The PDK used here is IHP SG13G2 with a modified .lib file: the timing, capacitance and power values were changed, while the .lef, .gds and wire RC files are unchanged. All results below are for the modified .lib, and differ from what the original PDK gives.

--- src/rtl/pico_axi_resp_router.sv ---
// pico_axi_resp_router: steers AXI read-response bursts from one master port back to the slave
// port that issued each request. Requests are queued in grant order, and each queued entry
// carries one burst that ends on rlast. A registered output stage separates master-side
// backpressure from slave-side backpressure.
// Optional feature macro: PICO_RESP_ROUTER_ERR_EN (adds the sticky err_flag output).
module pico_axi_resp_router #(
  parameter int unsigned C_NUM_SLAVE_PORTS     = 4,
  parameter int unsigned LOG_C_NUM_SLAVE_PORTS = 2,
  parameter int unsigned C_DATA_WIDTH          = 128,
  parameter int unsigned C_ORDER_DEPTH         = 16,
  parameter int unsigned LOG_C_ORDER_DEPTH     = 4
) (
  input  logic                             clk,
  input  logic                             rst_n,
  input  logic                             req_issue,
  input  logic [LOG_C_NUM_SLAVE_PORTS-1:0] req_slave,
  output logic                             order_full,
  output logic [LOG_C_ORDER_DEPTH:0]       outstanding,
`ifdef PICO_RESP_ROUTER_ERR_EN
  output logic                             err_flag,
`endif
  input  logic                             m_axi_rvalid,
  output logic                             m_axi_rready,
  input  logic [C_DATA_WIDTH-1:0]          m_axi_rdata,
  input  logic [1:0]                       m_axi_rresp,
  input  logic                             m_axi_rlast,
  output logic [C_NUM_SLAVE_PORTS-1:0]     s_axi_rvalid,
  input  logic [C_NUM_SLAVE_PORTS-1:0]     s_axi_rready,
  output logic [C_DATA_WIDTH-1:0]          s_axi_rdata,
  output logic [1:0]                       s_axi_rresp,
  output logic                             s_axi_rlast
);

  localparam int unsigned PtrW = LOG_C_ORDER_DEPTH + 1;
  localparam int unsigned SelW = LOG_C_NUM_SLAVE_PORTS;

  // Order FIFO storage and pointers; the extra pointer bit tells full from empty.
  logic [SelW-1:0] order_mem [C_ORDER_DEPTH];
  logic [PtrW-1:0] wr_ptr_q, rd_ptr_q;
  logic [PtrW-1:0] count;
  logic            fifo_empty;
  logic            push, pop, accept;
  logic [SelW-1:0] head_slave;

  // Output register, carrying its own slave index so a pop cannot redirect it.
  logic                    out_valid_q;
  logic [SelW-1:0]         out_slave_q;
  logic [C_DATA_WIDTH-1:0] out_data_q;
  logic [1:0]              out_resp_q;
  logic                    out_last_q;
  logic                    out_in_range;
  logic                    out_ready;
  logic                    out_taken;

  // FIFO status and handshake decode.
  always_comb begin
    count        = wr_ptr_q - rd_ptr_q;
    outstanding  = count;
    order_full   = (count == PtrW'(C_ORDER_DEPTH));
    fifo_empty   = (count == '0);
    head_slave   = order_mem[rd_ptr_q[LOG_C_ORDER_DEPTH-1:0]];
    out_in_range = (32'(out_slave_q) < C_NUM_SLAVE_PORTS);
    // An out-of-range beat has no taker, so it is treated as consumed and discarded.
    out_ready    = out_in_range ? s_axi_rready[out_slave_q] : 1'b1;
    out_taken    = out_valid_q && out_ready;
    m_axi_rready = !fifo_empty && (!out_valid_q || out_ready);
    accept       = m_axi_rvalid && m_axi_rready;
    push         = req_issue && !order_full;
    pop          = accept && m_axi_rlast;
  end

  // Order FIFO entry write.
  always_ff @(posedge clk) begin
    if (push) begin
      order_mem[wr_ptr_q[LOG_C_ORDER_DEPTH-1:0]] <= req_slave;
    end
  end

  // Order FIFO pointers; a push while full is dropped regardless of a same-cycle pop.
  always_ff @(posedge clk or negedge rst_n) begin
    if (!rst_n) begin
      wr_ptr_q <= '0;
      rd_ptr_q <= '0;
    end else begin
      if (push) begin
        wr_ptr_q <= wr_ptr_q + PtrW'(1);
      end
      if (pop) begin
        rd_ptr_q <= rd_ptr_q + PtrW'(1);
      end
    end
  end

  // Output register: load on master accept, invalidate when drained with no refill.
  always_ff @(posedge clk or negedge rst_n) begin
    if (!rst_n) begin
      out_valid_q <= 1'b0;
      out_slave_q <= '0;
      out_data_q  <= '0;
      out_resp_q  <= '0;
      out_last_q  <= 1'b0;
    end else if (accept) begin
      out_valid_q <= 1'b1;
      out_slave_q <= head_slave;
      out_data_q  <= m_axi_rdata;
      out_resp_q  <= m_axi_rresp;
      out_last_q  <= m_axi_rlast;
    end else if (out_taken) begin
      out_valid_q <= 1'b0;
    end
  end

  // One-hot slave valid decode and broadcast payload.
  always_comb begin
    s_axi_rvalid = '0;
    for (int i = 0; i < int'(C_NUM_SLAVE_PORTS); i++) begin
      s_axi_rvalid[i] = out_valid_q && (out_slave_q == SelW'(i));
    end
    s_axi_rdata = out_data_q;
    s_axi_rresp = out_resp_q;
    s_axi_rlast = out_last_q;
  end

`ifdef PICO_RESP_ROUTER_ERR_EN
  logic [3:0] stall_cnt_q;
  logic       err_q;
  logic       stall;
  logic       err_set;

  // Error sources: dropped push, out-of-range push, and a 16-cycle empty-FIFO stall.
  always_comb begin
    stall   = m_axi_rvalid && fifo_empty;
    err_set = (req_issue && order_full)
            || (push && (32'(req_slave) >= C_NUM_SLAVE_PORTS))
            || (stall && (stall_cnt_q == 4'hF));
  end

  // Stall counter and sticky error flag.
  always_ff @(posedge clk or negedge rst_n) begin
    if (!rst_n) begin
      stall_cnt_q <= '0;
      err_q       <= 1'b0;
    end else begin
      if (!stall) begin
        stall_cnt_q <= '0;
      end else if (stall_cnt_q != 4'hF) begin
        stall_cnt_q <= stall_cnt_q + 4'd1;
      end
      if (err_set) begin
        err_q <= 1'b1;
      end
    end
  end

  assign err_flag = err_q;
`endif

endmodule

--- config.mk ---
export PLATFORM = ihp-sg13g2
export DESIGN_NAME = pico_axi_resp_router
export DESIGN_NICKNAME = d
export VERILOG_FILES = /design/src/rtl/pico_axi_resp_router.sv
export SDC_FILE = /design/constraint.sdc
export NUM_CORES = 1
export LEC_CHECK = 0
export BUFFER_PORTS_ARGS = -buffer_cell sg13g2_buf_2
export CORE_MARGIN = 22
export CORE_UTILIZATION = 46
export DETAILED_ROUTE_END_ITERATION = 8
export HOLD_SLACK_MARGIN = 0.1
export LIB_FILES = /design/modified/sg13g2_stdcell_typ_1p20V_25C.lib
export PLACE_DENSITY_LB_ADDON = 0.25
export SLEW_MARGIN = 5
export SYNTH_ARGS = -nofsm -noshare
export SYNTH_HDL_FRONTEND = slang
export SYNTH_SLANG_ARGS = --single-unit
export TNS_END_PERCENT = 5
--- constraint.sdc ---
create_clock -name clk -period 1.9 [get_ports clk]
set_clock_uncertainty 0.15 [all_clocks]
set_input_delay 0.285 -clock clk [delete_from_list [all_inputs] [get_ports clk]]
set_output_delay 0.285 -clock clk [all_outputs]
set_load 0.05 [all_outputs]
--- ihp-sg13g2_excerpts/config.mk ---
# Excerpt of ihp-sg13g2/config.mk
# The design's config.mk overrides what is set with ?=.
export DONT_USE_CELLS += \
sg13g2_lgcp_1 \
sg13g2_sighold \
sg13g2_slgcp_1 \
sg13g2_dfrbp_2
export IO_PLACER_V ?= Metal2
export IO_PLACER_H ?= Metal3
export MIN_ROUTING_LAYER    ?= Metal2
export MAX_ROUTING_LAYER    ?= Metal5
--- ihp-sg13g2_excerpts/tech.lef ---
# Excerpt of ihp-sg13g2/lef/sg13g2_tech.lef
LAYER Metal1
  TYPE ROUTING ;
  DIRECTION HORIZONTAL ;
  PITCH 0.42 ;
  WIDTH 0.16 ;
END Metal1
LAYER Metal2
  TYPE ROUTING ;
  DIRECTION VERTICAL ;
  PITCH 0.48 ;
  WIDTH 0.20 ;
END Metal2
LAYER Metal3
  TYPE ROUTING ;
  DIRECTION HORIZONTAL ;
  PITCH 0.42 ;
  WIDTH 0.20 ;
END Metal3
LAYER Metal4
  TYPE ROUTING ;
  DIRECTION VERTICAL ;
  PITCH 0.48 ;
  WIDTH 0.20 ;
END Metal4
LAYER Metal5
  TYPE ROUTING ;
  DIRECTION HORIZONTAL ;
  PITCH 0.42 ;
  WIDTH 0.20 ;
END Metal5
# Excerpt of ihp-sg13g2/lef/sg13g2_stdcell.lef
SITE CoreSite
  CLASS CORE ;
  SIZE 0.48 BY 3.78 ;
END CoreSite
--- ihp-sg13g2_excerpts/setRC.tcl ---
# Excerpt of ihp-sg13g2/setRC.tcl
# kohm/um and pF/um, for estimates until the routed wires are extracted.
set_layer_rc -layer Metal2 -resistance 2.53519E-03 -capacitance 1.69121E-04
set_layer_rc -layer Metal3 -resistance 1.54329E-03 -capacitance 1.82832E-04
set_layer_rc -layer Metal4 -resistance 6.31424E-04 -capacitance 1.66454E-04
set_layer_rc -layer Metal5 -resistance 6.84051E-04 -capacitance 8.57431E-05
set_wire_rc -signal -resistance 2.07259E-03 -capacitance 1.73072E-04
set_wire_rc -clock -resistance 2.48603E-03 -capacitance 1.44812E-04
--- ihp-sg13g2_excerpts/modified/cells.lib ---
/* modified .lib (not the original values) */
/* An excerpt, not the whole library; the values are the modified ones that the flow read. Cells:
   for some kinds of gate, the type with the most total area after synthesis of the first run. Some
   cells of the worst setup path after layout of the first run are included. Some of that path's
   arcs have their delay table, with only the index points near the path's slews and loads. Further
   tables are examples, with their first few index points only. Other cells, attributes and tables
   are omitted. */
/* /design/modified/sg13g2_stdcell_typ_1p20V_25C.lib (modified) */
library (sg13g2_stdcell_typ_1p20V_25C) {
  delay_model : table_lookup;
  capacitive_load_unit (1,pf);
  leakage_power_unit : "1pW";
  time_unit : "1ns";
  voltage_unit : "1V";
  nom_voltage : 1.2;
  power_lut_template (POWER_7x7ds1) {
    variable_1 : input_transition_time;
    variable_2 : total_output_net_capacitance;
  }
  lu_table_template (TIMING_DELAY_7x7ds1) {
    variable_1 : input_net_transition;
    variable_2 : total_output_net_capacitance;
  }
  power_lut_template (passive_POWER_7x1ds1) {
    variable_1 : input_transition_time;
  }
  cell (sg13g2_a21oi_1) {
    area : 9.072;
    cell_leakage_power : 128.214;
    pin (Y) {
      direction : "output";
      function : "!((A1*A2)+B1)";
    }
    pin (A1) {
      direction : "input";
      capacitance : 0.00241114;
      rise_capacitance : 0.00238874;
      fall_capacitance : 0.00243354;
    }
    pin (A2) {
      direction : "input";
      capacitance : 0.00243959;
      rise_capacitance : 0.00247666;
      fall_capacitance : 0.00240253;
    }
    pin (B1) {
      direction : "input";
      capacitance : 0.00230263;
      rise_capacitance : 0.00235904;
      fall_capacitance : 0.00224623;
    }
  }
  cell (sg13g2_a21oi_2) {
    area : 14.5152;
    pin (Y) {
      direction : "output";
      function : "!((A1*A2)+B1)";
      timing () {
        related_pin : "A1";
        timing_sense : negative_unate;
        timing_type : combinational;
        cell_fall (TIMING_DELAY_7x7ds1) {
          index_1 ("0.0186, 0.0966");
          index_2 ("0.001, 0.0468");
          values ( \
            "0.0321241, 0.11893", \
            "0.0567143, 0.156337" \
          );
        }
      }
    }
    pin (A1) {
      direction : "input";
      capacitance : 0.00465043;
      rise_capacitance : 0.00460649;
      fall_capacitance : 0.00469437;
    }
    pin (A2) {
      direction : "input";
      capacitance : 0.00486422;
      rise_capacitance : 0.00493709;
      fall_capacitance : 0.00479136;
    }
    pin (B1) {
      direction : "input";
      capacitance : 0.00451209;
      rise_capacitance : 0.00462532;
      fall_capacitance : 0.00439885;
    }
  }
  cell (sg13g2_and2_1) {
    area : 9.072;
    pin (X) {
      direction : "output";
      function : "(A*B)";
      timing () {
        related_pin : "B";
        timing_sense : positive_unate;
        timing_type : combinational;
        cell_rise (TIMING_DELAY_7x7ds1) {
          index_1 ("0.0186, 0.0966");
          index_2 ("0.001, 0.0234");
          values ( \
            "0.0985015, 0.194193", \
            "0.141477, 0.238265" \
          );
        }
      }
    }
    pin (A) {
      direction : "input";
      capacitance : 0.00292394;
      rise_capacitance : 0.00292603;
      fall_capacitance : 0.00292185;
    }
    pin (B) {
      direction : "input";
      capacitance : 0.00291654;
      rise_capacitance : 0.00297792;
      fall_capacitance : 0.00285515;
    }
  }
  cell (sg13g2_and3_1) {
    area : 12.7008;
    cell_leakage_power : 143.729;
    pin (X) {
      direction : "output";
      function : "(A*B*C)";
    }
    pin (A) {
      direction : "input";
      capacitance : 0.00291608;
      rise_capacitance : 0.00290789;
      fall_capacitance : 0.00292425;
    }
    pin (B) {
      direction : "input";
      capacitance : 0.00289157;
      rise_capacitance : 0.00294001;
      fall_capacitance : 0.00284313;
    }
    pin (C) {
      direction : "input";
      capacitance : 0.00290085;
      rise_capacitance : 0.0029631;
      fall_capacitance : 0.0028386;
    }
  }
  cell (sg13g2_buf_8) {
    area : 23.5872;
    cell_leakage_power : 803.52;
    pin (X) {
      direction : "output";
      function : "A";
      timing () {
        related_pin : "A";
        timing_sense : positive_unate;
        timing_type : combinational;
        cell_rise (TIMING_DELAY_7x7ds1) {
          index_1 ("0.0186, 0.0966");
          index_2 ("0.001, 0.1872");
          values ( \
            "0.0715141, 0.16475", \
            "0.119908, 0.21465" \
          );
        }
      }
      internal_power () {
        related_pin : "A";
        rise_power (POWER_7x7ds1) {
          index_1 ("0.0186, 0.0966");
          index_2 ("0.001, 0.1872, 0.312");
          values ( \
            "0.024727, 0.027555, 0.0276981", \
            "0.0242399, 0.0261968, 0.0268734" \
          );
        }
      }
    }
    pin (A) {
      direction : "input";
      capacitance : 0.0071096;
      rise_capacitance : 0.00722835;
      fall_capacitance : 0.00699086;
    }
  }
  cell (sg13g2_dfrbpq_1) {
    area : 48.9888;
    cell_leakage_power : 832.141;
    pin (Q) {
      direction : "output";
      function : "IQ";
      timing () {
        related_pin : "CLK";
        timing_sense : non_unate;
        timing_type : rising_edge;
        cell_rise (TIMING_DELAY_7x7ds1) {
          index_1 ("0.0186, 0.0966, 0.174");
          index_2 ("0.001, 0.0234");
          values ( \
            "0.159438, 0.225987", \
            "0.197761, 0.264896", \
            "0.223943, 0.290955" \
          );
        }
      }
    }
    pin (CLK) {
      direction : "input";
      capacitance : 0.00240962;
      rise_capacitance : 0.00258333;
      fall_capacitance : 0.00220696;
      internal_power () {
        rise_power (passive_POWER_7x1ds1) {
          index_1 ("0.0186, 0.0966, 0.174");
          values ( \
            "0.0113782, 0.0109803, 0.0110075" \
          );
        }
      }
    }
    pin (D) {
      direction : "input";
      capacitance : 0.00123507;
      rise_capacitance : 0.00122629;
      fall_capacitance : 0.00124386;
    }
    pin (RESET_B) {
      direction : "input";
      capacitance : 0.00442539;
      rise_capacitance : 0.00443403;
      fall_capacitance : 0.00441819;
    }
    ff (IQ,IQN) {
      clear : "RESET_B'";
      clocked_on : "CLK";
      next_state : "D";
    }
  }
  cell (sg13g2_inv_1) {
    area : 5.4432;
    cell_leakage_power : 50.4026;
    pin (Y) {
      direction : "output";
      function : "!(A)";
      timing () {
        related_pin : "A";
        timing_sense : negative_unate;
        timing_type : combinational;
        cell_rise (TIMING_DELAY_7x7ds1) {
          index_1 ("0.0186, 0.0966");
          index_2 ("0.001, 0.0234, 0.039");
          values ( \
            "0.0213873, 0.0882928, 0.133262", \
            "0.0414267, 0.132474, 0.179236" \
          );
        }
      }
    }
    pin (A) {
      direction : "input";
      capacitance : 0.00329757;
      rise_capacitance : 0.00335708;
      fall_capacitance : 0.00323807;
    }
  }
  cell (sg13g2_mux2_1) {
    area : 18.144;
    cell_leakage_power : 209.388;
    pin (X) {
      direction : "output";
      function : "(!S*A0)+(S*A1)";
      timing () {
        related_pin : "A0";
        timing_sense : positive_unate;
        timing_type : combinational;
        cell_rise (TIMING_DELAY_7x7ds1) {
          index_1 ("0.0186, 0.0966, 0.174");
          index_2 ("0.001, 0.0234");
          values ( \
            "0.0925374, 0.175255", \
            "0.134134, 0.217242", \
            "0.162441, 0.246594" \
          );
        }
      }
      internal_power () {
        related_pin : "S";
        rise_power (POWER_7x7ds1) {
          index_1 ("0.0186, 0.0966");
          index_2 ("0.001, 0.0234");
          values ( \
            "0.00980291, 0.010214", \
            "0.00970426, 0.0100945" \
          );
        }
      }
    }
    pin (A0) {
      direction : "input";
      capacitance : 0.00289177;
      rise_capacitance : 0.00293593;
      fall_capacitance : 0.0028476;
    }
    pin (A1) {
      direction : "input";
      capacitance : 0.00299999;
      rise_capacitance : 0.00304398;
      fall_capacitance : 0.00295601;
    }
    pin (S) {
      direction : "input";
      capacitance : 0.00525232;
      rise_capacitance : 0.00530045;
      fall_capacitance : 0.00520419;
    }
  }
  cell (sg13g2_nand2_1) {
    area : 7.2576;
    cell_leakage_power : 75.5584;
    pin (Y) {
      direction : "output";
      function : "!(A*B)";
    }
    pin (A) {
      direction : "input";
      capacitance : 0.00227988;
      rise_capacitance : 0.00231284;
      fall_capacitance : 0.00224693;
    }
    pin (B) {
      direction : "input";
      capacitance : 0.00235271;
      rise_capacitance : 0.00244586;
      fall_capacitance : 0.00225956;
    }
  }
  cell (sg13g2_nand2b_2) {
    area : 14.5152;
    pin (Y) {
      direction : "output";
      function : "!(!A_N*B)";
      timing () {
        related_pin : "B";
        timing_sense : negative_unate;
        timing_type : combinational;
        cell_fall (TIMING_DELAY_7x7ds1) {
          index_1 ("0.0966, 0.174, 0.3294");
          index_2 ("0.001, 0.0468");
          values ( \
            "0.04515, 0.15845", \
            "0.0560264, 0.191817", \
            "0.0707871, 0.244313" \
          );
        }
      }
    }
    pin (A_N) {
      direction : "input";
      capacitance : 0.00173775;
      rise_capacitance : 0.00176335;
      fall_capacitance : 0.00171215;
    }
    pin (B) {
      direction : "input";
      capacitance : 0.00443637;
      rise_capacitance : 0.00450962;
      fall_capacitance : 0.00436312;
    }
  }
  cell (sg13g2_nor2_1) {
    area : 7.2576;
    cell_leakage_power : 85.4112;
    pin (Y) {
      direction : "output";
      function : "!(A+B)";
    }
    pin (A) {
      direction : "input";
      capacitance : 0.00255417;
      rise_capacitance : 0.00253023;
      fall_capacitance : 0.00257811;
    }
    pin (B) {
      direction : "input";
      capacitance : 0.00245201;
      rise_capacitance : 0.00251393;
      fall_capacitance : 0.00239009;
    }
  }
  cell (sg13g2_nor4_2) {
    area : 21.7728;
    pin (Y) {
      direction : "output";
      function : "!(A+B+C+D)";
      timing () {
        related_pin : "A";
        timing_sense : negative_unate;
        timing_type : combinational;
        cell_rise (TIMING_DELAY_7x7ds1) {
          index_1 ("0.0186, 0.0966");
          index_2 ("0.001, 0.0468, 0.078");
          values ( \
            "0.154574, 0.536698, 0.792987", \
            "0.189957, 0.572847, 0.830055" \
          );
        }
      }
    }
    pin (A) {
      direction : "input";
      capacitance : 0.00483746;
      rise_capacitance : 0.00478157;
      fall_capacitance : 0.00489334;
    }
    pin (B) {
      direction : "input";
      capacitance : 0.00480241;
      rise_capacitance : 0.00478784;
      fall_capacitance : 0.00481698;
    }
    pin (C) {
      direction : "input";
      capacitance : 0.00476453;
      rise_capacitance : 0.00478813;
      fall_capacitance : 0.00474093;
    }
    pin (D) {
      direction : "input";
      capacitance : 0.00464853;
      rise_capacitance : 0.00480369;
      fall_capacitance : 0.00449338;
    }
  }
  cell (sg13g2_o21ai_1) {
    area : 9.072;
    cell_leakage_power : 135.505;
    pin (Y) {
      direction : "output";
      function : "!((A1+A2)*B1)";
      timing () {
        related_pin : "A1";
        timing_sense : negative_unate;
        timing_type : combinational;
        cell_rise (TIMING_DELAY_7x7ds1) {
          index_1 ("0.0186, 0.0966, 0.174");
          index_2 ("0.001, 0.0234");
          values ( \
            "0.0741941, 0.248226", \
            "0.105837, 0.284196", \
            "0.126411, 0.314979" \
          );
        }
      }
    }
    pin (A1) {
      direction : "input";
      capacitance : 0.00276467;
      rise_capacitance : 0.00284063;
      fall_capacitance : 0.00268871;
    }
    pin (A2) {
      direction : "input";
      capacitance : 0.00273929;
      rise_capacitance : 0.00289258;
      fall_capacitance : 0.002586;
    }
    pin (B1) {
      direction : "input";
      capacitance : 0.0026319;
      rise_capacitance : 0.00270569;
      fall_capacitance : 0.0025581;
    }
  }
  cell (sg13g2_or2_1) {
    area : 9.072;
    cell_leakage_power : 117.193;
    pin (X) {
      direction : "output";
      function : "(A+B)";
      timing () {
        related_pin : "B";
        timing_sense : positive_unate;
        timing_type : combinational;
        cell_rise (TIMING_DELAY_7x7ds1) {
          index_1 ("0.0186, 0.0966");
          index_2 ("0.001, 0.0234, 0.039");
          values ( \
            "0.073067, 0.164942, 0.225597", \
            "0.12091, 0.213762, 0.274623" \
          );
        }
      }
    }
    pin (A) {
      direction : "input";
      capacitance : 0.00301187;
      rise_capacitance : 0.00300035;
      fall_capacitance : 0.00302339;
    }
    pin (B) {
      direction : "input";
      capacitance : 0.00280249;
      rise_capacitance : 0.00286573;
      fall_capacitance : 0.00273923;
    }
  }
  cell (sg13g2_tiehi) {
    area : 7.2576;
    cell_leakage_power : 55.7435;
    pin (L_HI) {
      direction : "output";
      function : "1";
    }
  }
  cell (sg13g2_xnor2_1) {
    area : 14.5152;
    cell_leakage_power : 206.453;
    pin (Y) {
      direction : "output";
      function : "!(A^B)";
      timing () {
        related_pin : "A";
        timing_sense : non_unate;
        timing_type : combinational;
        cell_rise (TIMING_DELAY_7x7ds1) {
          index_1 ("0.0186, 0.0966");
          index_2 ("0.001, 0.0234, 0.039");
          values ( \
            "0.0810502, 0.277758, 0.411757", \
            "0.122087, 0.325689, 0.46023" \
          );
        }
      }
    }
    pin (A) {
      direction : "input";
      capacitance : 0.00460987;
      rise_capacitance : 0.00463708;
      fall_capacitance : 0.00458265;
    }
    pin (B) {
      direction : "input";
      capacitance : 0.00417241;
      rise_capacitance : 0.00418988;
      fall_capacitance : 0.00415495;
    }
  }
}
The following results are with the modified .lib, not the original.
Use of the excerpt's cells after synthesis of the first run
cells by type
  library cell                   number  area (um^2)
  dfrbpq_1                       176     8622.0
  mux2_1                         164     2975.6
  buf_8                          17      401.0
  xnor2_1                        15      217.7
  nand2_1                        16      116.1
  nor2_1                         15      108.9
  a21oi_1                        7       63.5
  o21ai_1                        7       63.5
  and3_1                         4       50.8
  inv_1                          8       43.5
  nor4_2                         2       43.5
  or2_1                          4       36.3
  and2_1                         3       27.2
  nand2b_2                       1       14.5
  tiehi                          1       7.3
  types not in the excerpt (19)  72      1057.8
  total                          512     13849.3

Cell delays on the worst setup path of the routed design of the first run
Extracted parasitics: loads include the wires, and delays are computed at the effective capacitance, not at the whole load.

start of the path
  path kind = reg-to-output
  clock arrival at the launching flip-flop = 0.4552 ns

arc by arc
  library cell  pins      edges         wire delay to the input (ns)  input transition (ns)  fanout  load (pF)  cell delay (ns)
  dfrbpq_1      CLK -> Q  rise -> rise  0.0000                        0.0324                 3       0.0233     0.2325
  nand2b_2      B -> Y    rise -> fall  0.0001                        0.1028                 3       0.0107     0.0704
  buf_1         A -> X    fall -> fall  0.0001                        0.0523                 2       0.0107     0.1165
  nand3_1       C -> Y    fall -> rise  0.0001                        0.0544                 3       0.0135     0.0786
  buf_1         A -> X    rise -> rise  0.0002                        0.0712                 1       0.0102     0.1271
  a21oi_2       A1 -> Y   rise -> fall  0.0002                        0.0656                 1       0.0065     0.0583
  nor4_2        A -> Y    fall -> rise  0.0001                        0.0408                 2       0.0064     0.2097
  buf_1         A -> X    rise -> rise  0.0000                        0.1650                 1       0.0037     0.1400
  or2_1         B -> X    rise -> rise  0.0000                        0.0392                 2       0.0064     0.1079
  and2_1        B -> X    rise -> rise  0.0000                        0.0503                 1       0.0083     0.1473
  buf_8         A -> X    rise -> rise  0.0001                        0.0641                 1       0.0682     0.1320

at the end point
  arrival time = 1.8800 ns
  data required time = 1.4650 ns
  slack = -0.4150 ns

The following results are with the modified .lib, not the original.
==> parameters.txt, run 1 <==
Parameter                              Value

Synth
  Synth area leader    dfrbpq_1
  Post-synthesis instance total    around 510
  Post-synthesis mux area share    approximately a quarter
  Number of unique standard cell types used by synthesis    34
  Yosys Warn Count    1
  Cell types with the largest area share after synthesis    dfrbpq_1, mux2_1, mux4_1
  Portion of synthesized cell area occupied by the leading cell type    62.3%
  Mapped cell area    13800 um^2
  Complex-gate fraction of the synthesized area    under 10%
  Dominant combinational cell family by area after synthesis    multiplexers
  Mapped Avg Cell Area    27.0 um^2
  Simple-gate portion of the synthesized area    5.36%
  Yosys reg bits    between 150 and 200
  Xor and xnor fraction of the mapped netlist area    2.10%
  Post-synthesis sequential area ratio    62.3%

Status
  Result of the run    complete, but fails checks
  Violated checks    fanout limit, setup timing

Timing
  Pins over their fanout limit    1
  Setup violations, final    166
  Unrepaired setup endpoints after global routing    yes
  Worst relative slew slack    roughly 89%
  Post-route worst setup slack    -0.415 ns
  Final critical delay including setup and external delays    between 2 and 2.5 ns
  Highest attainable clock frequency    about 430 MHz
  Worst-margin pin slew    approximately 0.29 ns
  Final slew viol count    0
  Total Negative Setup Slacks    -24.44 ns
  Final-report hold violation count    0
  Share of the cycle needed by the critical path after routing    122%

Finish
  Most frequent standard cell in the layout excluding fill and tap cells    buf_2
  Ant diodes    0
  Area delta synth->final    54.0%
  Number of nets in the layout    ~1200
  Proportion of layout cells with a drive suffix above 1    37.9%
  Commonest cells after routing, fill and taps aside    buf_2, dfrbpq_1, mux2_1, dlygate4sd3_1, buf_1
  Share of the core filled with cells    72.4%
  Cell Count, Final, Fillers Out    1120

Clock network
  Number of levels the H-tree was split into    5
  Clock Root Buffer    buf_8
  Skew-Pair Late Insertion Delay    0.46 ns
  Max Buffers Root-to-Sink    3
  Clock buffers created by TritonCTS    49
  Clock slew at reported path FFs    0.03 ns
  Clk sink count    176
  TritonCTS clock tree    built

Worst setup path
  Slowest CP cell    dfrbpq_1
  CP arrival    1.88 ns
  Crit-path most repeated cell    buf_1
  Crit path max fanout    3
  Family with the most delay on the worst path    simple AND/OR/NAND/NOR gates
  Peak per-stage delay on the critical path    0.23 ns
  Data required time at the worst endpoint    around 1.5 ns
  Critical Path, Cell by Cell    nand2b_2, buf_1, nand3_1, buf_1, a21oi_2, nor4_2, buf_1, or2_1, and2_1, buf_8
  Kind of end point of the critical path    output port
  CP Buf/Inv Count    4
  Critical path class    reg -> out
  Worst reg2reg setup slack    -0.40 ns
  Crit path launch type    flop

Detailed routing
  Sum of Metal3 wire segment lengths after detailed routing    16300 um
  Detailed-routing wirelength on Metal2    22100 um
  DR DRC count    0
  Detail Route Metal4 WL    1420 um
  Via count    around 6400
  Pre-Repair DR Iteration Count    5
  Count of routing violations after the opening detailed-route iteration    300
  DRT Wirelength    39900 um
  Via count normalized by instance count    5.76
  Post-route ant nets    0
  Routed wirelength normalized by instance count    35.6 um

Hold path
  Worst hold path class    reg -> reg

GRT
  GR Overflow Total    0
  Largest net degree at the start of global routing    17
  Via count of the first global-routing pass    around 6700
  Initial antenna violation count    0
  Global-route wire length before repair    56300 um
  Overall fraction of global-route tracks in use    10.8%

Run
  Number of max-cap violations    0

Placed design
  Instance count after placement with tap cells included    901
  Total of buffers placed on input and output ports    approximately 280
  Weighted congestion reported at the end of routability-driven placement    about 0.64
  Half-perimeter wire length after detailed placement    about 27000 um

Floorplanning
  Horiz. Die Dim    218 um
  Number of top-level pins    283
  Initial standard-cell utilization of the core    47.0%
  Area of the core    29500 um^2
  Tap Cells    0
  Row count    45
  Die area    between 40000 and 50000 um^2
  Vertical die dimension    218 um

Power
  Leakage power figure    between 800 and 900 nW
  Maximum VDD drop    10.5 mV
  Power density of the placed cells    905 nW/um^2
[tightest hold or removal path: cells and delay by family, from the launching register on]
kind          cells  cell delay (ns)
flops             1             0.18
simple gates      2             0.07
[synth_stat cells (all sizes together)]
| cell type | n |
|---|---|
| nor2b | 6 |
| inv | 8 |
| buf | 38 |
| and2 | 3 |
| nand3b | 2 |
| nand3 | 7 |
| or4 | 1 |
| mux4 | 11 |
| and3 | 4 |
| a21o | 1 |
| nor3 | 8 |
| xor2 | 5 |
| a221oi | 1 |
| and4 | 1 |
| nor2 | 16 |
| dfrbpq | 176 |
| mux2 | 164 |
| nand4 | 1 |
| o21ai | 7 |
| or2 | 4 |
| tiehi | 1 |
| a21oi | 7 |
| nand2 | 16 |
| nand2b | 4 |
| nor4 | 5 |
| xnor2 | 15 |
[path summary, 6_finish.rpt]
| path | startpoint | end | cells past startpoint |
|---|---|---|---|
| min in group asynchronous | rst_n | s_axi_rdata[47] | 2 |
| setup / recovery | wr_ptr_q[2] | m_axi_rready | 10 |
| hold reg to reg | s_axi_rlast | s_axi_rlast | 2 |
| setup reg to reg | rd_ptr_q[0] | order_mem[3][0] | 16 |
| max in group asynchronous | rst_n | s_axi_rdata[33] | 4 |
| hold / removal | s_axi_rlast | s_axi_rlast | 2 |
[layout make-up]
type	count	area, um^2
Clock buffer	65	1650
Fill cell	1077	8150
Inverter	8	43.5
Multi-Input combinational cell	289	4700
Sequential cell	176	8620
Tie cell	32	232
Timing Repair Buffer	550	6080
[flip-flops by register name, indices dropped and copies added, names as in the netlist]
signal,flops
s_axi_rdata,128
order_mem,32
rd_ptr_q,5
wr_ptr_q,5
out_slave_q,2
s_axi_rresp,2
out_valid_q,1
s_axi_rlast,1
[stage by stage]
stage	power, mW	instance area (um^2)	hold slack, ns	worst slack [ns]
2_1_floorplan	13.7	14100	0.151	-0.289
3_3_place_gp	15.5	16900	0.124	-0.171
3_5_place_dp	15.6	16900	0.121	-0.332
4_1_cts	18.9	21100	0.131	-0.370
5_1_grt	20.0	21300	0.145	-0.534
6_report	19.3	21300	0.125	-0.415
[where the power goes]
part,switching [mW],internal [mW]
logic,4.92,3.04
clock network,1.12,1.78
registers,0.717,7.73
[repair_timing]
item | CTS | global route
setup buffers | 5 | 13
endpoints found under the setup margin | 166 | 179
gates resized for setup | 56 | 22
hold buffers | 136 | 0
endpoints found under the hold margin | 145 | 0
pin swaps | 12 | 7
[cells by family after synthesis]
family	count (synthesis)
muxes	175
DFF	176
other	1
xor gates and xnor gates	20
buffers and inverters	46
AOI/OAI and AO/OA	16
and+or+nand+nor	78
[routing by layer]
layer | vias to the layer above | GRT usage (%) | part of all wire (%)
Metal1 | 3131 | - | -
Metal2 | 3130 | 28.2 | 55
Metal3 | 186 | 16.0 | 41
Metal4 | 0 | 0.252 | 3.5
Metal5 | - | 0 | 0
No activity file was read; power rests on OpenSTA's default activity.
==> run 2, diff against run 1 <==
CORE_UTILIZATION = 47   (was 46)
CTS_BUF_LIST = sg13g2_buf_2   (was not set)
The following results are with the modified .lib, not the original.
==> parameters.txt, run 2 (synthesis gave the netlist of run 1 again) <==
Parameter                              Value

Status
  Result of the run    complete, but fails checks (unchanged)
  Violated checks    fanout limit, setup timing (unchanged)

Worst setup path
  Peak per-stage delay on the critical path    0.23 ns (about the same)
  CP arrival    2.01 ns (was 1.88 ns)
  Critical Path, Cell by Cell    nor2b_2, and3_2, buf_1, nor3_2, nor4_2, or2_1, and2_1, buf_8 (was nand2b_2, buf_1, nand3_1, buf_1, a21oi_2, nor4_2, buf_1, or2_1, and2_1, buf_8)
  Slowest CP cell    and3_2 (was dfrbpq_1)
  CP Buf/Inv Count    2 (was 4)
  Crit path launch type    flop (unchanged)
  Critical path class    reg -> out (unchanged)
  Crit path max fanout    3 (unchanged)
  Kind of end point of the critical path    output port (unchanged)
  Family with the most delay on the worst path    simple AND/OR/NAND/NOR gates (unchanged)
  Data required time at the worst endpoint    1.46 ns (about the same)

Timing
  Final-report hold violation count    0 (unchanged)
  Setup violations, final    169 (was 166)
  Share of the cycle needed by the critical path after routing    129% (was 122%)
  Final slew viol count    0 (unchanged)
  Highest attainable clock frequency    409 MHz (was 432 MHz)
  Post-route worst setup slack    -0.544 ns (was -0.415 ns)
  Unrepaired setup endpoints after global routing    yes (unchanged)
  Final critical delay including setup and external delays    2.44 ns (was 2.31 ns)
  Worst-margin pin slew    0.288 ns (was 0.287 ns)
  Worst relative slew slack    88.5% (was 88.6%)
  Pins over their fanout limit    1 (unchanged)

Power
  Total power consumption of the routed design    17.7 mW (was 19.3 mW)
  Power density of the placed cells    862 nW/um^2 (was 905 nW/um^2)
  Maximum VDD drop    10.3 mV (was 10.5 mV)
  Leakage power figure    800 nW (was 818 nW)

Floorplanning
  Die area    46500 um^2 (was 47300 um^2)
  Horiz. Die Dim    216 um (was 218 um)
  Vertical die dimension    216 um (was 218 um)
  Initial standard-cell utilization of the core    47.5% (was 47.0%)
  Row count    45 (unchanged)
  Tap Cells    0 (unchanged)
  Number of top-level pins    283 (unchanged)
  Area of the core    29100 um^2 (was 29500 um^2)

Finish
  Ant diodes    0 (unchanged)
  Number of nets in the layout    1261 (was 1247)
  Share of the core filled with cells    70.5% (was 72.4%)
  Area delta synth->final    48.4% (was 54.0%)
  Finished Cell Area    20600 um^2 (was 21300 um^2)
  Most frequent standard cell in the layout excluding fill and tap cells    buf_2 (unchanged)
  Proportion of layout cells with a drive suffix above 1    39.4% (was 37.9%)
  Cell Count, Final, Fillers Out    1134 (was 1120)
  Commonest cells after routing, fill and taps aside    buf_2, dfrbpq_1, mux2_1, dlygate4sd3_1, buf_1 (unchanged)
  Number of flip-flops in the largest register    128 (unchanged)
  Layout fillers    1160 (was 1077)

Run
  Number of max-cap violations    0 (unchanged)

GRT
  Via count of the first global-routing pass    6808 (was 6706)
  Metal4 demand-to-capacity share in global routing    0.543% (was 0.252%)
  Initial antenna violation count    0 (unchanged)
  GR Overflow Total    0 (unchanged)
  Metal3 routing resource usage after global routing    15.7% (was 16.0%)
  Global-route wire length before repair    53900 um (was 56300 um)
  Largest net degree at the start of global routing    17 (unchanged)
  Global-route Metal2 utilization    27.2% (was 28.2%)
  Overall fraction of global-route tracks in use    10.5% (was 10.8%)
  Busiest grt layer    Metal2 (unchanged)

Clock network
  Max Buffers Root-to-Sink    3 (unchanged)
  Skew-Pair Late Insertion Delay    0.56 ns (was 0.46 ns)
  Clock buffers created by TritonCTS    49 (unchanged)
  Clk sink count    176 (unchanged)
  TritonCTS clock tree    built (unchanged)
  Number of levels the H-tree was split into    5 (unchanged)
  Clock slew at reported path FFs    0.08 ns (was 0.03 ns)
  Clock Root Buffer    buf_2 (was buf_8)

Placed design
  Placement-stage cell area    17000 um^2 (was 16900 um^2)
  Total of buffers placed on input and output ports    282 (unchanged)
  Half-perimeter wire length after detailed placement    26600 um (was 26900 um)
  Instance count after placement with tap cells included    907 (was 901)
  Weighted congestion reported at the end of routability-driven placement    0.554 (was 0.640)

Hold path
  Worst hold path class    reg -> reg (unchanged)

Detailed routing
  Routed wirelength normalized by instance count    34.4 um (was 35.6 um)
  Via count normalized by instance count    5.71 (was 5.76)
  DRT Wirelength    39000 um (was 39900 um)
  Pre-Repair DR Iteration Count    4 (was 5)
  Via count    6479 (was 6447)
  Post-route ant nets    0 (unchanged)
  Count of routing violations after the opening detailed-route iteration    381 (was 300)
  DR DRC count    0 (unchanged)
-- run 2: worst reg2reg max path, stage by stage (launching register included) --
cell	delay, ns
dfrbpq_1	0.21
nor2b_2	0.16
buf_2	0.12
nand3_1	0.15
buf_2	0.16
a21oi_2	0.07
nor4_2	0.08
buf_1	0.11
o21ai_1	0.16
buf_2	0.20
buf_2	0.17
buf_2	0.17
mux2_1	0.24
-- run 2: per-stage QoR --
step           hold WS [ns]  setup slack [ns]  TNS (ns)
6_report              0.155            -0.544    -40.80
5_1_grt               0.181            -0.732    -63.00
4_1_cts               0.159            -0.500    -34.27
3_5_place_dp          0.135            -0.183    -16.12
3_3_place_gp          0.119            -0.125     -9.00
2_1_floorplan         0.151            -0.289    -34.26
-- run 2: what timing repair did --
item                                    in CTS  in global routing
hold buffers                               137                  0
hold endpoints to repair                   188                  0
pin swaps                                   17                 19
endpoints found under the setup margin     153                186
setup buffers                               25                  8
gates resized for setup                     65                 43
-- run 2: cell type report --
class	count	area, um^2	share of cell area, %
Sequential cell	176	8630	42.0
Tie cell	32	232	1.13
Clock buffer	65	590	2.87
Timing Repair Buffer	564	6330	30.8
Inverter	8	43.5	0.212
Multi-Input combinational cell	289	4740	23.0
-- run 2: layer usage --
layer	routed length [um]	part of all wire, %	up-vias
Metal5	66	0.17	-
Metal4	1670	4.3	4
Metal3	16300	42	188
Metal2	21000	54	3152
Metal1	-	-	3135
-- run 2: path summary, 6_finish.rpt --
path                                    end        start  depth (start not counted)  slack, ns
setup / recovery               m_axi_rready  rd_ptr_q[0]                          8      -0.54
hold reg to reg                 s_axi_rlast  s_axi_rlast                          2       0.16
max in group asynchronous   s_axi_rdata[10]        rst_n                          5       0.45
hold / removal                  s_axi_rlast  s_axi_rlast                          2       0.16
min in group asynchronous  s_axi_rdata[119]        rst_n                          3       0.46
setup reg to reg            s_axi_rdata[80]  rd_ptr_q[0]                         12      -0.36
-- run 2: where the power goes --
| part | internal (mW) | switching, mW |
|---|---|---|
| sequential | 7.66 | 0.697 |
| combinational | 3.17 | 4.92 |
| clock | 0.447 | 0.829 |
| total | 11.3 | 6.45 |
==> run 3, diff against run 2 <==
BUFFER_PORTS_ARGS = -buffer_cell sg13g2_buf_4   (was -buffer_cell sg13g2_buf_2)
CORE_MARGIN = not set   (was 22)
TNS_END_PERCENT = not set   (was 5)
The following results are with the modified .lib, not the original.
==> parameters.txt, run 3 (synthesis gave the netlist of run 1 again) <==
Parameter                              Value

Timing
  Pins over their fanout limit    1 (unchanged)
  Highest attainable clock frequency    396 MHz (was 409 MHz)
  Setup violations, final    180 (was 169)
  Worst-margin pin slew    0.319 ns (was 0.288 ns)
  Post-route worst setup slack    -0.627 ns (was -0.544 ns)
  Worst relative slew slack    87.3% (was 88.5%)
  Total Negative Setup Slacks    -34.57 ns (was -40.80 ns)
  Final critical delay including setup and external delays    2.53 ns (was 2.44 ns)
  Final slew viol count    0 (unchanged)
  Final-report hold violation count    0 (unchanged)
  Share of the cycle needed by the critical path after routing    133% (was 129%)
  Unrepaired setup endpoints after global routing    yes (unchanged)

GRT
  Overall fraction of global-route tracks in use    12.4% (was 10.5%)
  GR Overflow Total    0 (unchanged)
  Global-route wire length before repair    58800 um (was 53900 um)
  Initial antenna violation count    0 (unchanged)
  Largest net degree at the start of global routing    17 (unchanged)
  Via count of the first global-routing pass    7031 (was 6808)

Run
  Number of max-cap violations    0 (unchanged)

Finish
  Most frequent standard cell in the layout excluding fill and tap cells    buf_4 (was buf_2)
  Commonest cells after routing, fill and taps aside    buf_4, dfrbpq_1, mux2_1, dlygate4sd3_1, buf_1 (was buf_2, dfrbpq_1, mux2_1, dlygate4sd3_1, buf_1)
  Cell Count, Final, Fillers Out    1153 (was 1134)
  Ant diodes    0 (unchanged)
  Number of nets in the layout    1280 (was 1261)
  Number of flip-flops in the largest register    128 (unchanged)
  Proportion of layout cells with a drive suffix above 1    39.4% (about the same)
  Share of the core filled with cells    79.3% (was 70.5%)
  Area delta synth->final    66.9% (was 48.4%)

Detailed routing
  Sum of Metal3 wire segment lengths after detailed routing    16500 um (was 16300 um)
  Detail Route Metal4 WL    1440 um (was 1670 um)
  Count of routing violations after the opening detailed-route iteration    334 (was 381)
  DRT Wirelength    41000 um (was 39000 um)
  Via count    6692 (was 6479)
  Routed wirelength normalized by instance count    35.6 um (was 34.4 um)
  DR DRC count    0 (unchanged)
  Via count normalized by instance count    5.80 (was 5.71)
  Top routing layer used    Metal5 (unchanged)
  Detailed-routing wirelength on Metal2    23100 um (was 21000 um)
  Pre-Repair DR Iteration Count    5 (was 4)
  Post-route ant nets    0 (unchanged)

Floorplanning
  Horiz. Die Dim    207 um (was 216 um)
  Initial standard-cell utilization of the core    47.5% (unchanged)
  Area of the core    29100 um^2 (unchanged)
  Number of top-level pins    283 (unchanged)
  Tap Cells    0 (unchanged)
  Vertical die dimension    207 um (was 216 um)
  Die area    42700 um^2 (was 46500 um^2)
  Row count    45 (unchanged)

Power
  Combinational fraction of design power    48.3% (was 45.6%)
  Power density of the placed cells    822 nW/um^2 (was 862 nW/um^2)
  Sw Pwr    6.83 mW (was 6.45 mW)
  Fraction of power spent switching nets    35.9% (was 36.4%)
  Maximum VDD drop    9.93 mV (was 10.3 mV)
  Clock network fraction of design power    7.2% (about the same)
  Leakage power figure    746 nW (was 800 nW)
  Reg power frac    44.6% (was 47.1%)
  Internal Pwr Total    12.2 mW (was 11.3 mW)

Worst setup path
  Critical path class    reg -> out (unchanged)
  CP arrival    2.09 ns (was 2.01 ns)
  Crit path launch type    flop (unchanged)
  Worst reg2reg setup slack    -0.36 ns (about the same)
  Data required time at the worst endpoint    1.46 ns (about the same)
  Crit path max fanout    3 (unchanged)
  Kind of end point of the critical path    output port (unchanged)

Clock network
  Clock Root Buffer    buf_2 (unchanged)
  Clock slew at reported path FFs    0.08 ns (about the same)
  Clock buffers created by TritonCTS    49 (unchanged)
  Clk sink count    176 (unchanged)
  Number of levels the H-tree was split into    5 (unchanged)
  TritonCTS clock tree    built (unchanged)
  Skew-Pair Late Insertion Delay    0.58 ns (was 0.56 ns)
  Max Buffers Root-to-Sink    3 (unchanged)

Placed design
  Weighted congestion reported at the end of routability-driven placement    0.551 (was 0.554)
  Half-perimeter wire length after detailed placement    26000 um (was 26600 um)
  Instance count after placement with tap cells included    900 (was 907)
  Total of buffers placed on input and output ports    282 (unchanged)
  Setup slack after placement    -0.268 ns (was -0.183 ns)

Status
  Violated checks    fanout limit, setup timing (unchanged)
  Result of the run    complete, but fails checks (unchanged)

Hold path
  Worst hold path class    reg -> reg (unchanged)
-- run 3: area by class of cell --
type                       instances  area [um^2]
clock buffer                      65          590
tie                               32          232
multi-input combinational        289         4740
timing repair buffer             583         8870
fill                             896         6030
sequential                       176         8640
inverter                           8         45.4
-- run 3: path summary, 6_finish.rpt --
path / end / cells after the start / start
setup / recovery: m_axi_rready / 9 / rd_ptr_q[0]
hold / removal: s_axi_rlast / 2 / s_axi_rlast
setup reg to reg: s_axi_rdata[86] / 12 / rd_ptr_q[2]
hold reg to reg: s_axi_rlast / 2 / s_axi_rlast
max in group asynchronous: s_axi_rdata[80] / 4 / rst_n
min in group asynchronous: s_axi_rdata[70] / 3 / rst_n
-- run 3: stage by stage --
stage / power, mW / area, um^2 / hold slack, ns
final: 19.0 / 23100 / 0.147
after global routing: 19.7 / 23100 / 0.174
after CTS: 18.4 / 22900 / 0.147
after detailed placement: 16.1 / 18500 / 0.119
after global placement: 16.0 / 18500 / 0.116
after floorplan: 13.9 / 14400 / 0.147
-- run 3: power by group through the flow --
stage               Clock (mW)  Sequential [mW]  Combinational [mW]
global placement             0             8.41                7.57
floorplan                    0             10.5                3.37
finish                    1.36             8.47                9.18
CTS                       1.27             8.37                8.81
detailed placement           0             8.47                7.67
global route              1.50             8.58                9.57
-- run 3: worst max-delay path, cell delays in order (launching register included) --
cell and delay, ns:
dfrbpq_1 0.21, nor2b_2 0.15, and3_1 0.23, buf_1 0.13
nor4_2 0.06, nor4_2 0.18, buf_1 0.15, or2_1 0.13
and2_2 0.18, buf_8 0.12
-- run 3: timing repair --
action                                 4_1_cts  5_1_grt
setup buffers                               50       27
endpoints found under the hold margin      186        0
hold buffers                               137        0
gates cloned                                 0        0
setup endpoints to repair                  169      187
pin swaps                                   18       21
resized for setup                          147       33
-- run 3: routing by layer --
| metal | GRT usage, % | up-vias |
|---|---|---|
| Metal5 | 0 | - |
| Metal4 | 0.448 | 2 |
| Metal3 | 17.7 | 190 |
| Metal2 | 33.3 | 3300 |
| Metal1 | - | 3200 |
